$ cat src/rtl/apb_req_arbiter.sv
// apb_req_arbiter: round-robin sequencer that shares one APB_Master user-side port among
// NUM_REQ requesters, one transfer at a time, with completion taken from the observed APB handshake.
`ifndef APB_ADDR_WIDTH
`define APB_ADDR_WIDTH 32
`endif
`ifndef APB_DATA_WIDTH
`define APB_DATA_WIDTH 32
`endif
`ifndef APB_STRB_WIDTH
`define APB_STRB_WIDTH 4
`endif
`ifndef APB_PROT_WIDTH
`define APB_PROT_WIDTH 3
`endif

// state  | meaning
// IDLE   | sample req, pick winner at/after rr pointer, latch its payload
// ISSUE  | transfer=1 until the master is seen in SETUP (PSEL)
// ACCESS | wait for PSEL&PENABLE&PREADY, count wait cycles for bus_hang
// RESP   | one-cycle done pulse to the winner, advance rr pointer
module apb_req_arbiter #(
  parameter int NUM_REQ  = 4,
  parameter int AW       = `APB_ADDR_WIDTH,
  parameter int DW       = `APB_DATA_WIDTH,
  parameter int SW       = `APB_STRB_WIDTH,
  parameter int PW       = `APB_PROT_WIDTH,
  parameter int HANG_CYC = 256
) (
  input  logic                  PCLK,
  input  logic                  PRESETn,
  input  logic [NUM_REQ-1:0]    req,
  input  logic [NUM_REQ-1:0]    req_write,
  input  logic [NUM_REQ*AW-1:0] req_addr,
  input  logic [NUM_REQ*DW-1:0] req_wdata,
  input  logic [NUM_REQ*SW-1:0] req_strb,
  input  logic [NUM_REQ*PW-1:0] req_prot,
  output logic [NUM_REQ-1:0]    gnt,
  output logic [NUM_REQ-1:0]    done,
  output logic [DW-1:0]         rsp_rdata,
  output logic                  rsp_slverr,
  output logic                  bus_hang,
  output logic                  SWRITE,
  output logic [AW-1:0]         SADDR,
  output logic [DW-1:0]         SWDATA,
  output logic [SW-1:0]         SSTRB,
  output logic [PW-1:0]         SPROT,
  output logic                  transfer,
  input  logic                  PSEL,
  input  logic                  PENABLE,
  input  logic                  PREADY,
  input  logic                  PSLVERR,
  input  logic [DW-1:0]         PRDATA
);
  localparam int IW = (NUM_REQ > 1) ? $clog2(NUM_REQ) : 1;
  localparam int CW = $clog2(HANG_CYC + 1);

  typedef enum logic [1:0] {S_IDLE, S_ISSUE, S_ACCESS, S_RESP} state_t;

  state_t              state_q, state_d;
  logic [IW-1:0]       ptr_q, ptr_d, win_q, win_d;
  logic [NUM_REQ-1:0]  gnt_q, gnt_d, done_q, done_d;
  logic                swrite_q, swrite_d;
  logic [AW-1:0]       saddr_q, saddr_d;
  logic [DW-1:0]       swdata_q, swdata_d;
  logic [SW-1:0]       sstrb_q, sstrb_d;
  logic [PW-1:0]       sprot_q, sprot_d;
  logic                xfer_q, xfer_d;
  logic [DW-1:0]       rdata_q, rdata_d;
  logic                slverr_q, slverr_d;
  logic                hang_q, hang_d;
  logic [CW-1:0]       cnt_q, cnt_d;

  logic [AW-1:0]       addr_a  [NUM_REQ];
  logic [DW-1:0]       wdata_a [NUM_REQ];
  logic [SW-1:0]       strb_a  [NUM_REQ];
  logic [PW-1:0]       prot_a  [NUM_REQ];

  for (genvar g = 0; g < NUM_REQ; g++) begin : g_unpack
    assign addr_a[g]  = req_addr[g*AW +: AW];
    assign wdata_a[g] = req_wdata[g*DW +: DW];
    assign strb_a[g]  = req_strb[g*SW +: SW];
    assign prot_a[g]  = req_prot[g*PW +: PW];
  end

  // Rotate so bit 0 is the requester at the pointer; lowest set offset wins.
  logic [NUM_REQ-1:0]  req_rot;
  logic [IW:0]         sum;
  logic [IW-1:0]       pick;
  logic                found;

  assign req_rot = NUM_REQ'({req, req} >> ptr_q);

  always_comb begin
    found = 1'b0;
    sum   = '0;
    pick  = '0;
    for (int off = NUM_REQ - 1; off >= 0; off--) begin
      if (req_rot[off]) begin
        found = 1'b1;
        sum   = {1'b0, ptr_q} + (IW+1)'(off);
      end
    end
    if (sum >= (IW+1)'(NUM_REQ)) pick = IW'(sum - (IW+1)'(NUM_REQ));
    else                         pick = sum[IW-1:0];
  end

  always_comb begin
    state_d  = state_q;
    ptr_d    = ptr_q;
    win_d    = win_q;
    gnt_d    = gnt_q;
    done_d   = '0;
    swrite_d = swrite_q;
    saddr_d  = saddr_q;
    swdata_d = swdata_q;
    sstrb_d  = sstrb_q;
    sprot_d  = sprot_q;
    xfer_d   = xfer_q;
    rdata_d  = rdata_q;
    slverr_d = slverr_q;
    hang_d   = hang_q;
    cnt_d    = cnt_q;
    unique case (state_q)
      S_IDLE: begin
        if (found) begin
          win_d    = pick;
          gnt_d    = NUM_REQ'(1) << pick;
          swrite_d = req_write[pick];
          saddr_d  = addr_a[pick];
          swdata_d = wdata_a[pick];
          sstrb_d  = strb_a[pick];
          sprot_d  = prot_a[pick];
          xfer_d   = 1'b1;
          state_d  = S_ISSUE;
        end
      end
      S_ISSUE: begin
        if (PSEL) begin
          xfer_d  = 1'b0;
          cnt_d   = '0;
          state_d = S_ACCESS;
        end
      end
      S_ACCESS: begin
        if (PSEL && PENABLE && PREADY) begin
          rdata_d  = PRDATA;
          slverr_d = PSLVERR;
          done_d   = gnt_q;
          state_d  = S_RESP;
        end else if (cnt_q != CW'(HANG_CYC)) begin
          cnt_d = cnt_q + 1'b1;
          if (cnt_q + 1'b1 == CW'(HANG_CYC)) hang_d = 1'b1;
        end
      end
      S_RESP: begin
        gnt_d   = '0;
        ptr_d   = (win_q == IW'(NUM_REQ - 1)) ? '0 : win_q + 1'b1;
        state_d = S_IDLE;
      end
      default: state_d = S_IDLE;
    endcase
  end

  always_ff @(posedge PCLK or negedge PRESETn) begin
    if (!PRESETn) begin
      state_q  <= S_IDLE;
      ptr_q    <= '0;
      win_q    <= '0;
      gnt_q    <= '0;
      done_q   <= '0;
      swrite_q <= 1'b0;
      saddr_q  <= '0;
      swdata_q <= '0;
      sstrb_q  <= '0;
      sprot_q  <= '0;
      xfer_q   <= 1'b0;
      rdata_q  <= '0;
      slverr_q <= 1'b0;
      hang_q   <= 1'b0;
      cnt_q    <= '0;
    end else begin
      state_q  <= state_d;
      ptr_q    <= ptr_d;
      win_q    <= win_d;
      gnt_q    <= gnt_d;
      done_q   <= done_d;
      swrite_q <= swrite_d;
      saddr_q  <= saddr_d;
      swdata_q <= swdata_d;
      sstrb_q  <= sstrb_d;
      sprot_q  <= sprot_d;
      xfer_q   <= xfer_d;
      rdata_q  <= rdata_d;
      slverr_q <= slverr_d;
      hang_q   <= hang_d;
      cnt_q    <= cnt_d;
    end
  end

  assign gnt        = gnt_q;
  assign done       = done_q;
  assign rsp_rdata  = rdata_q;
  assign rsp_slverr = slverr_q;
  assign bus_hang   = hang_q;
  assign SWRITE     = swrite_q;
  assign SADDR      = saddr_q;
  assign SWDATA     = swdata_q;
  assign SSTRB      = sstrb_q;
  assign SPROT      = sprot_q;
  assign transfer   = xfer_q;

endmodule

$ cat config.mk
export PLATFORM = asap7
export DESIGN_NAME = apb_req_arbiter
export DESIGN_NICKNAME = d
export VERILOG_FILES = /design/src/rtl/apb_req_arbiter.sv
export SDC_FILE = /design/constraint.sdc
export NUM_CORES = 1
export LEC_CHECK = 0
export BUFFER_PORTS_ARGS = -buffer_cell BUFx3_ASAP7_75t_R
export CORE_MARGIN = 1.5
export CORE_UTILIZATION = 50
export CORNER = TC
export CTS_BUF_LIST = BUFx2_ASAP7_75t_R
export DETAILED_ROUTE_END_ITERATION = 10
export GPL_ROUTABILITY_DRIVEN = 0
export PLACE_DENSITY = 0.86
export SYNTH_ARGS = -nofsm -noshare
export SYNTH_HDL_FRONTEND = slang
export SYNTH_SLANG_ARGS = --single-unit
$ cat constraint.sdc
# times in ps, capacitances in fF
create_clock -name PCLK -period 380 [get_ports PCLK]
set_clock_uncertainty 15 [all_clocks]
set_input_delay 38 -clock PCLK [delete_from_list [all_inputs] [get_ports PCLK]]
set_output_delay 38 -clock PCLK [all_outputs]
set_load 1 [all_outputs]
==> results of run 1 <==
## timing repair
action / in CTS / in global routing
hold buffers: 304 / 133
endpoints found under the setup margin: 0 / 0
endpoints found under the hold margin: 162 / 77
setup buffers: 0 / 0
## worst paths after layout
kind | slack, ps | start | to | cells past startpoint
worst max register to register | -11 | ptr_q[1] | SWDATA[7] | 7
worst max-delay path | -11 | ptr_q[1] | SWDATA[7] | 7
min in group PCLK | 6 | req_wdata[44] | SWDATA[12] | 5
max in group asynchronous | 227 | PRESETn | SADDR[21] | 5
worst min register to register | 40 | bus_hang | bus_hang | 1
worst min-delay path | 4 | PRESETn | rsp_rdata[8] | 5
## stage by stage
| step | TNS (ps) | total power [mW] |
|---|---|---|
| after floorplan | 0 | 1.91 |
| after global placement | 0 | 2.29 |
| after detailed placement | 0 | 2.31 |
| after CTS | 0 | 2.78 |
| after global routing | -111 | 2.98 |
| final | -168 | 2.92 |
## synth_stat cells (2+ instances only)
| master | number | area, µm² |
|---|---|---|
| NOR2x1 | 4 | 0.350 |
| OR4x1 | 3 | 0.306 |
| AOI21x1 | 3 | 0.350 |
| NAND2x1 | 6 | 0.525 |
| BUFx2 | 77 | 5.61 |
| NAND2x2 | 2 | 0.292 |
| DFFASRHQNx1 | 130 | 49.3 |
| AND2x2 | 43 | 3.76 |
| AND3x1 | 6 | 0.525 |
| OA211x2 | 144 | 16.8 |
| AO221x1 | 2 | 0.292 |
| OAI21x1 | 10 | 1.17 |
| OA222x2 | 39 | 6.82 |
| OR2x2 | 6 | 0.525 |
| OR3x1 | 8 | 0.700 |
| BUFx3 | 18 | 1.57 |
| AO21x1 | 182 | 15.9 |
| INVx1 | 126 | 5.51 |
| OA21x2 | 15 | 1.53 |
| BUFx6f | 3 | 0.437 |
| AO222x2 | 33 | 5.77 |
## layout make-up
| type | count | area, µm² | area share (%) |
|---|---|---|---|
| clock buffer | 17 | 1.24 | 0.627 |
| clock inverter | 15 | 2.76 | 1.39 |
| inverter | 126 | 5.51 | 2.79 |
| multi-input combinational | 515 | 57.0 | 28.8 |
| sequential | 130 | 49.3 | 24.9 |
| tap | 112 | 3.27 | 1.65 |
| tie | 130 | 5.69 | 2.88 |
| timing repair buffer | 899 | 73.0 | 36.9 |
## registers in the layout, indices dropped and copies added (netlist names), 2 cells and up
signal and cells:
SSTRB 4, state_q 2, ptr_q 2, SPROT 3, gnt 4, cnt_q 9, SWDATA 32, rsp_rdata 32
SADDR 32, done 4, win_q 2
## cells by family (layout without fill, tap and decap cells)
| family | count (synthesis) | count (layout) |
|---|---|---|
| compound gates | 432 | 432 |
| buf+inv | 224 | 1057 |
| flops | 130 | 130 |
| simple gates | 82 | 82 |
| other cells | 1 | 130 |
| xor+xnor | 1 | 1 |
## per-layer routing
metal | wire [µm] | global-route usage [%] | vias to the layer above | part of all wire (%)
M7 | 0 | 0 | - | 0
M6 | 3 | 0 | 0 | 0.054
M5 | 487 | 8.97 | 6 | 8.7
M4 | 1120 | 10.9 | 423 | 20
M3 | 2650 | 31.6 | 2125 | 48
M2 | 1310 | 30.1 | 7490 | 24
M1 | - | - | 4993 | -
## critical path: stages (launching register included)
cell	delay, ps
DFFASRHQNx1	85
INVx1	22
NAND2x1	28
BUFx6f	41
OA211x2	55
AO21x1	18
OA222x2	33
BUFx2	19
## power by group
group / internal, mW / switching, mW / total [mW] / leakage [nW]
Clock: 0.0745 / 0.201 / 0.275 / 3.40
Sequential: 0.646 / 0.0848 / 0.730 / 22.2
Combinational: 1.05 / 0.868 / 1.92 / 135
==> summary.md, run 1 <==
• **synthesis-to-finish area growth** 65.6%
• **setup slack after layout** -10.6 ps
• **post-detailed-route wirelength per cell** 2.87 µm
• **depth of the CTS H-tree** 4
• **maximum frequency from static timing analysis** 2.56 GHz
• **fin crit share** 103%
• **detailed-route DRC error count** 0
• **share of the synthesized netlist area taken by xor and xnor gates** 0.134%
• **PwrDens** 14800 mW/mm²
• **post-synthesis sequential area ratio** 41.3%
• **I/O pin total** 445
• **clock-pin slew of the registers on the worst-case setup and hold paths** 54 ps
• **status** finished with violations
• **worst-case setup slack after placement** 41.6 ps
• **top library cells by usage in the layout, fill and taps aside** BUFx2, BUFx3, AO21x1
• **minimum hold slack** 4.14 ps
• **synthesis warning total** 1
• **CTS tree** built
• **gate count of the mapped netlist** 870
• **data arrival time of the critical path** 444 ps
• **largest family of logic cells by synthesized area** compound AO/OA/AOI/OAI gates
• **wire length of the first global-routing pass** 7.08 mm
• **Sinks on Clock Net** 130
• **die extent in y** 18.5 µm
• **dpl cells** 1475
• **most frequently used flop master after synthesis** DFFASRHQNx1
• **final core utilization** 85.0%
• **die area** 341 µm²
• **startpoint types** flop
• **Iter 0 DRT Violations** 494
• **share of layout cells above drive strength 1** 66.5%
• **Floorplan Core Area** 233 µm²
• **total standard cell area after synthesis** 119 µm²
• **maximum fanout encountered on the critical timing path** 100
• **TritonCTS Buffers** 17
• **post-synth cell types** 31
• **element type at the critical path end** flop
• **count of port buffers added during placement** 444
• **Congestion Overflow GR** 0
• **detailed-router iteration count before antenna repair** 4
• **fin crit period** 391 ps
• **compound-cell area share of the yosys netlist** 41.3%
• **HPWL after detailed placement** 3.14 mm
• **number of register bits inferred by synthesis** 130
• **violations in the final reports** negative setup slack
• **Clk Tree Root Cell** BUFx2
• **final number of max-transition violations** 0
• **Starting Density** 51.3%
• **commonest non-fill, non-tap cell in the layout** BUFx2
• **maximum number of pins on one net before global-route repair** 102
• **final hold violation count** 0
• **post-CTS resize count** 0
• **combined global-route utilization of all metal layers** 16.4%
• **number of global-route vias before repair** 12557
• **Die Wd** 18.5 µm
• **via density per instance** 7.74
• **Max Buffers Root-to-Sink** 2
• **Leak** 161 nW
• **total setup violations reported at the end of the flow** 31
• **maxcap violations** 0
• **adder and majority cell fraction of the synthesized area** 0%
• **synthesized-area fraction occupied by and/or/nand/nor cells** 6.25%
• **worst slew margin relative to its limit** 15.3%
• **proportion of register bits with asynchronous set or reset after synthesis** 100%
• **required time at the worst-slack endpoint** 434 ps
• **site row count** 56
• **Finished Cell Area** 198 µm²
• **routed wire length** 5.57 mm
• **Max IR drop VDD** 6.80 mV
• **path class of the lowest-slack min-delay path** in2async
• **post-detailed-route count of antenna-violating nets** 0
• **post-place instance area** 162 µm²
• **worst setup path class** reg2reg
• **non-filler cells in the finished layout** 1944
• **Worst Max-Slew Pin Slew** 271 ps
• **clock latency reported for the late side of the worst-skew pair** 88 ps
• **final-stage net count** 2149
• **average size of a mapped cell** 0.137 µm²
• **count of inserted antenna diode cells** 0
• **Filler Cells Inserted** 751
• **total via count after detailed routing** 15037
(Power assumes the default switching activity.)
==> run 2, diff against run 1 <==
ABC_AREA = 1   (was unset)
PLACE_DENSITY = 0.82   (was 0.86)
==> run 2 against run 1 <==
Net effect: the flow finishes with violations (negative hold slack, negative setup slack); combinational power grew 110%; hold slack worse by 39 ps; sequential share of layout area decreased by 7.4 points; critical path depth increased by 5; die area up 26%; non-clock buffer count increased by 543; synthesized area is 31% higher; flip-flop and latch count stayed put; count of clock-buffer cells in the layout unchanged; via count up 39%; power increased by 78%; final area is 43% higher; critical path type unchanged.
==> summary.md, run 2 <==
• **Floorplan Core Area** 310 µm², was 233 µm²
• **final core utilization** 91.0%, was 85.0%
• **die area** 429 µm², was 341 µm²
• **detailed-route DRC error count** 0, unchanged
• **most frequently used flop master after synthesis** DFFASRHQNx1, unchanged
• **maximum number of pins on one net before global-route repair** 84, was 102
• **maxcap violations** 0, unchanged
• **post-synthesis sequential area ratio** 31.4%, was 41.3%
• **Die Wd** 20.7 µm, was 18.5 µm
• **Commonest cells post-synth** INVx1, AOI21x1, DFFASRHQNx1, was AO21x1, OA211x2, DFFASRHQNx1
• **post-synth cell types** 27, was 31
• **worst-case setup slack after placement** -10.9 ps, was 41.6 ps
• **final-stage net count** 3173, was 2149
• **data arrival time of the critical path** 476 ps, was 444 ps
• **I/O pin total** 445, unchanged
• **Design Power** 5.21 mW, was 2.92 mW
• **Seq pwr share** 16.2%, was 25.0%
• **TritonCTS Buffers** 17, unchanged
• **CTS tree** built, unchanged
• **RSZ-0062 raised after global routing** true
• **Iter 0 DRT Violations** 338, was 494
• **proportion of register bits with asynchronous set or reset after synthesis** 100%, unchanged
• **number of register bits inferred by synthesis** 130, unchanged
• **synth top area cells** DFFASRHQNx1, AOI21x1, INVx1, was DFFASRHQNx1, OA211x2, AO21x1
• **site row count** 65, was 56
• **gate count of the mapped netlist** 1342, was 870
• **synthesis warning total** 1, unchanged
• **total via count after detailed routing** 20975, was 15037
• **die extent in y** 20.7 µm, was 18.5 µm
• **clock-pin slew of the registers on the worst-case setup and hold paths** 45 ps, was 54 ps
• **depth of the CTS H-tree** 4, unchanged
• **clock share of power** 5.0%, was 9.4%
• **Max IR drop VDD** 11.8 mV, was 6.80 mV
• **maximum frequency from static timing analysis** 2.40 GHz, was 2.56 GHz
• **startpoint types** flop, unchanged
• **detailed-router iteration count before antenna repair** 5, was 4
• **maximum fanout encountered on the critical timing path** 25, was 100
• **top library cells by usage in the layout, fill and taps aside** BUFx2, BUFx3, INVx1, was BUFx2, BUFx3, AO21x1
• **status** finished with violations, unchanged
• **fin crit period** 417 ps, was 391 ps
• **setup slack after layout** -37.5 ps, was -10.6 ps
• **wire length of the first global-routing pass** 8.21 mm, was 7.08 mm
• **total setup violations reported at the end of the flow** 75, was 31
• **Max Buffers Root-to-Sink** 2, unchanged
• **Congestion Overflow GR** 0, unchanged
• **final hold violation count** 26, was 0
• **count of port buffers added during placement** 444, unchanged
• **PwrDens** 18500 mW/mm², was 14800 mW/mm²
• **minimum hold slack** -35.3 ps, was 4.14 ps
• **worst slew margin relative to its limit** 55.2%, was 15.3%
• **worst setup path class** reg2reg, unchanged
• **post-detailed-route count of antenna-violating nets** 0, unchanged
• **switching share of power** 50.5%, was 39.4%
• **worst setup slack for register-to-register paths** -37 ps, was -11 ps
• **final number of max-transition violations** 0, unchanged
• **average size of a mapped cell** 0.117 µm², was 0.137 µm²
• **element type at the critical path end** flop, unchanged
• **Sw Pwr** 2.63 mW, was 1.15 mW
• **Yosys top cell by area** DFFASRHQNx1, unchanged
• **path class of the lowest-slack min-delay path** in2reg, was in2async
• **via density per instance** 7.02, was 7.74
• **violations in the final reports** negative hold slack, negative setup slack, was negative setup slack
• **required time at the worst-slack endpoint** 438 ps, was 434 ps
• **Starting Density** 50.6%, was 51.3%
• **Filler Cells Inserted** 777, was 751
• **total standard cell area after synthesis** 157 µm², was 119 µm²
• **clock latency reported for the late side of the worst-skew pair** 93 ps, was 88 ps
• **Int Power** 2.58 mW, was 1.77 mW
• **Leak** 234 nW, was 161 nW
• **routed wire length** 8.25 mm, was 5.57 mm
• **most common cell in the netlist** INVx1, was AO21x1
• **Worst Max-Slew Pin Slew** 143 ps, was 271 ps
• **count of inserted antenna diode cells** 0, unchanged
• **share of layout cells above drive strength 1** 57.8%, was 66.5%
• **post-detailed-route wirelength per cell** 2.76 µm, was 2.87 µm
• **commonest non-fill, non-tap cell in the layout** BUFx2, unchanged
• **Sinks on Clock Net** 130, unchanged
• **fin crit share** 110%, was 103%
• **HPWL after detailed placement** 3.51 mm, was 3.14 mm
• **combined global-route utilization of all metal layers** 15.0%, was 16.4%
• **Combinational Power Share** 78.8%, was 65.6%
• **synthesis-to-finish area growth** 79.7%, was 65.6%
• **number of global-route vias before repair** 15685, was 12557
• **fraction of synthesized cell area taken by the top area cell type** 31.4%, was 41.3%
• **Clk Tree Root Cell** BUFx2, unchanged
[run 2: repair_timing]
action / CTS / global route
setup buffers: 0 / 20
pin swaps: 0 / 60
hold buffers: 409 / 499
hold endpoints to repair: 177 / 106
gates cloned: 0 / 23
setup endpoints to repair: 65 / 75
[run 2: power groups by stage]
stage / sequential (mW) / combinational [mW] / clock [mW]
after CTS: 0.808 / 3.30 / 0.250
after detailed placement: 0.823 / 3.15 / 0
final: 0.842 / 4.10 / 0.262
after global placement: 0.819 / 3.11 / 0
after global routing: 0.844 / 4.19 / 0.269
after floorplan: 0.802 / 2.60 / 0
[run 2: worst max-delay path, stage by stage, from the launching register on]
cell,delay [ps]
DFFASRHQNx1,81
BUFx6f,33
BUFx6f,20
NOR2x2,14
OAI21x1,15
NAND2x1,23
AOI21x1,17
NAND2x2,33
NAND2x2,24
BUFx24,35
AOI21x1,28
AOI21x1,17
AOI21x1,16
[run 2: cell families after synthesis]
kind of cell,count (synthesis),share of synthesized area (%)
DFF,130,31.4
buffers and inverters,445,15.7
and+or+nand+nor,332,21.3
AOI/OAI and AO/OA,433,31.4
other,1,0.0279
xor gates and xnor gates,1,0.102
[run 2: worst paths after layout]
| path | from | end | depth (start not counted) |
|---|---|---|---|
| min | req_wdata[1] | SWDATA[1] | 4 |
| max | ptr_q[0] | SADDR[21] | 12 |
| min reg2reg | bus_hang | bus_hang | 1 |
| min in group asynchronous | PRESETn | rsp_rdata[23] | 6 |
| max reg2reg | ptr_q[0] | SADDR[21] | 12 |
| max in group asynchronous | PRESETn | SADDR[4] | 6 |
[run 2: area by class of cell]
class,instances,area (µm²),share of cell area (%)
inverters,355,15.6,5.54
repair buffers,1442,121,43.0
clock buffers,17,1.24,0.440
clock inverters,15,1.39,0.491
multi-input cells,767,83.6,29.7
flip-flops and latches,130,49.3,17.5
tie cells,130,5.69,2.02
well taps,130,3.79,1.34
[run 2: metrics by stage]
step	cells	setup TNS, ps	area, µm²
after floorplan	1471	0	162
after global placement	2003	0	203
after detailed placement	2003	-101	203
after CTS	2444	-9.35	236
after global routing	2986	-1943	282
final	2986	-1642	282
[run 2: routing by layer]
layer | vias up | global-route usage (%) | routed length, µm
M3 | 2808 | 31.8 | 4240
M6 | 4 | 0 | 1
M4 | 670 | 5.92 | 1280
M5 | 8 | 7.28 | 767
M1 | 6995 | - | -
M7 | - | 0 | 5
M2 | 10490 | 28.2 | 1960
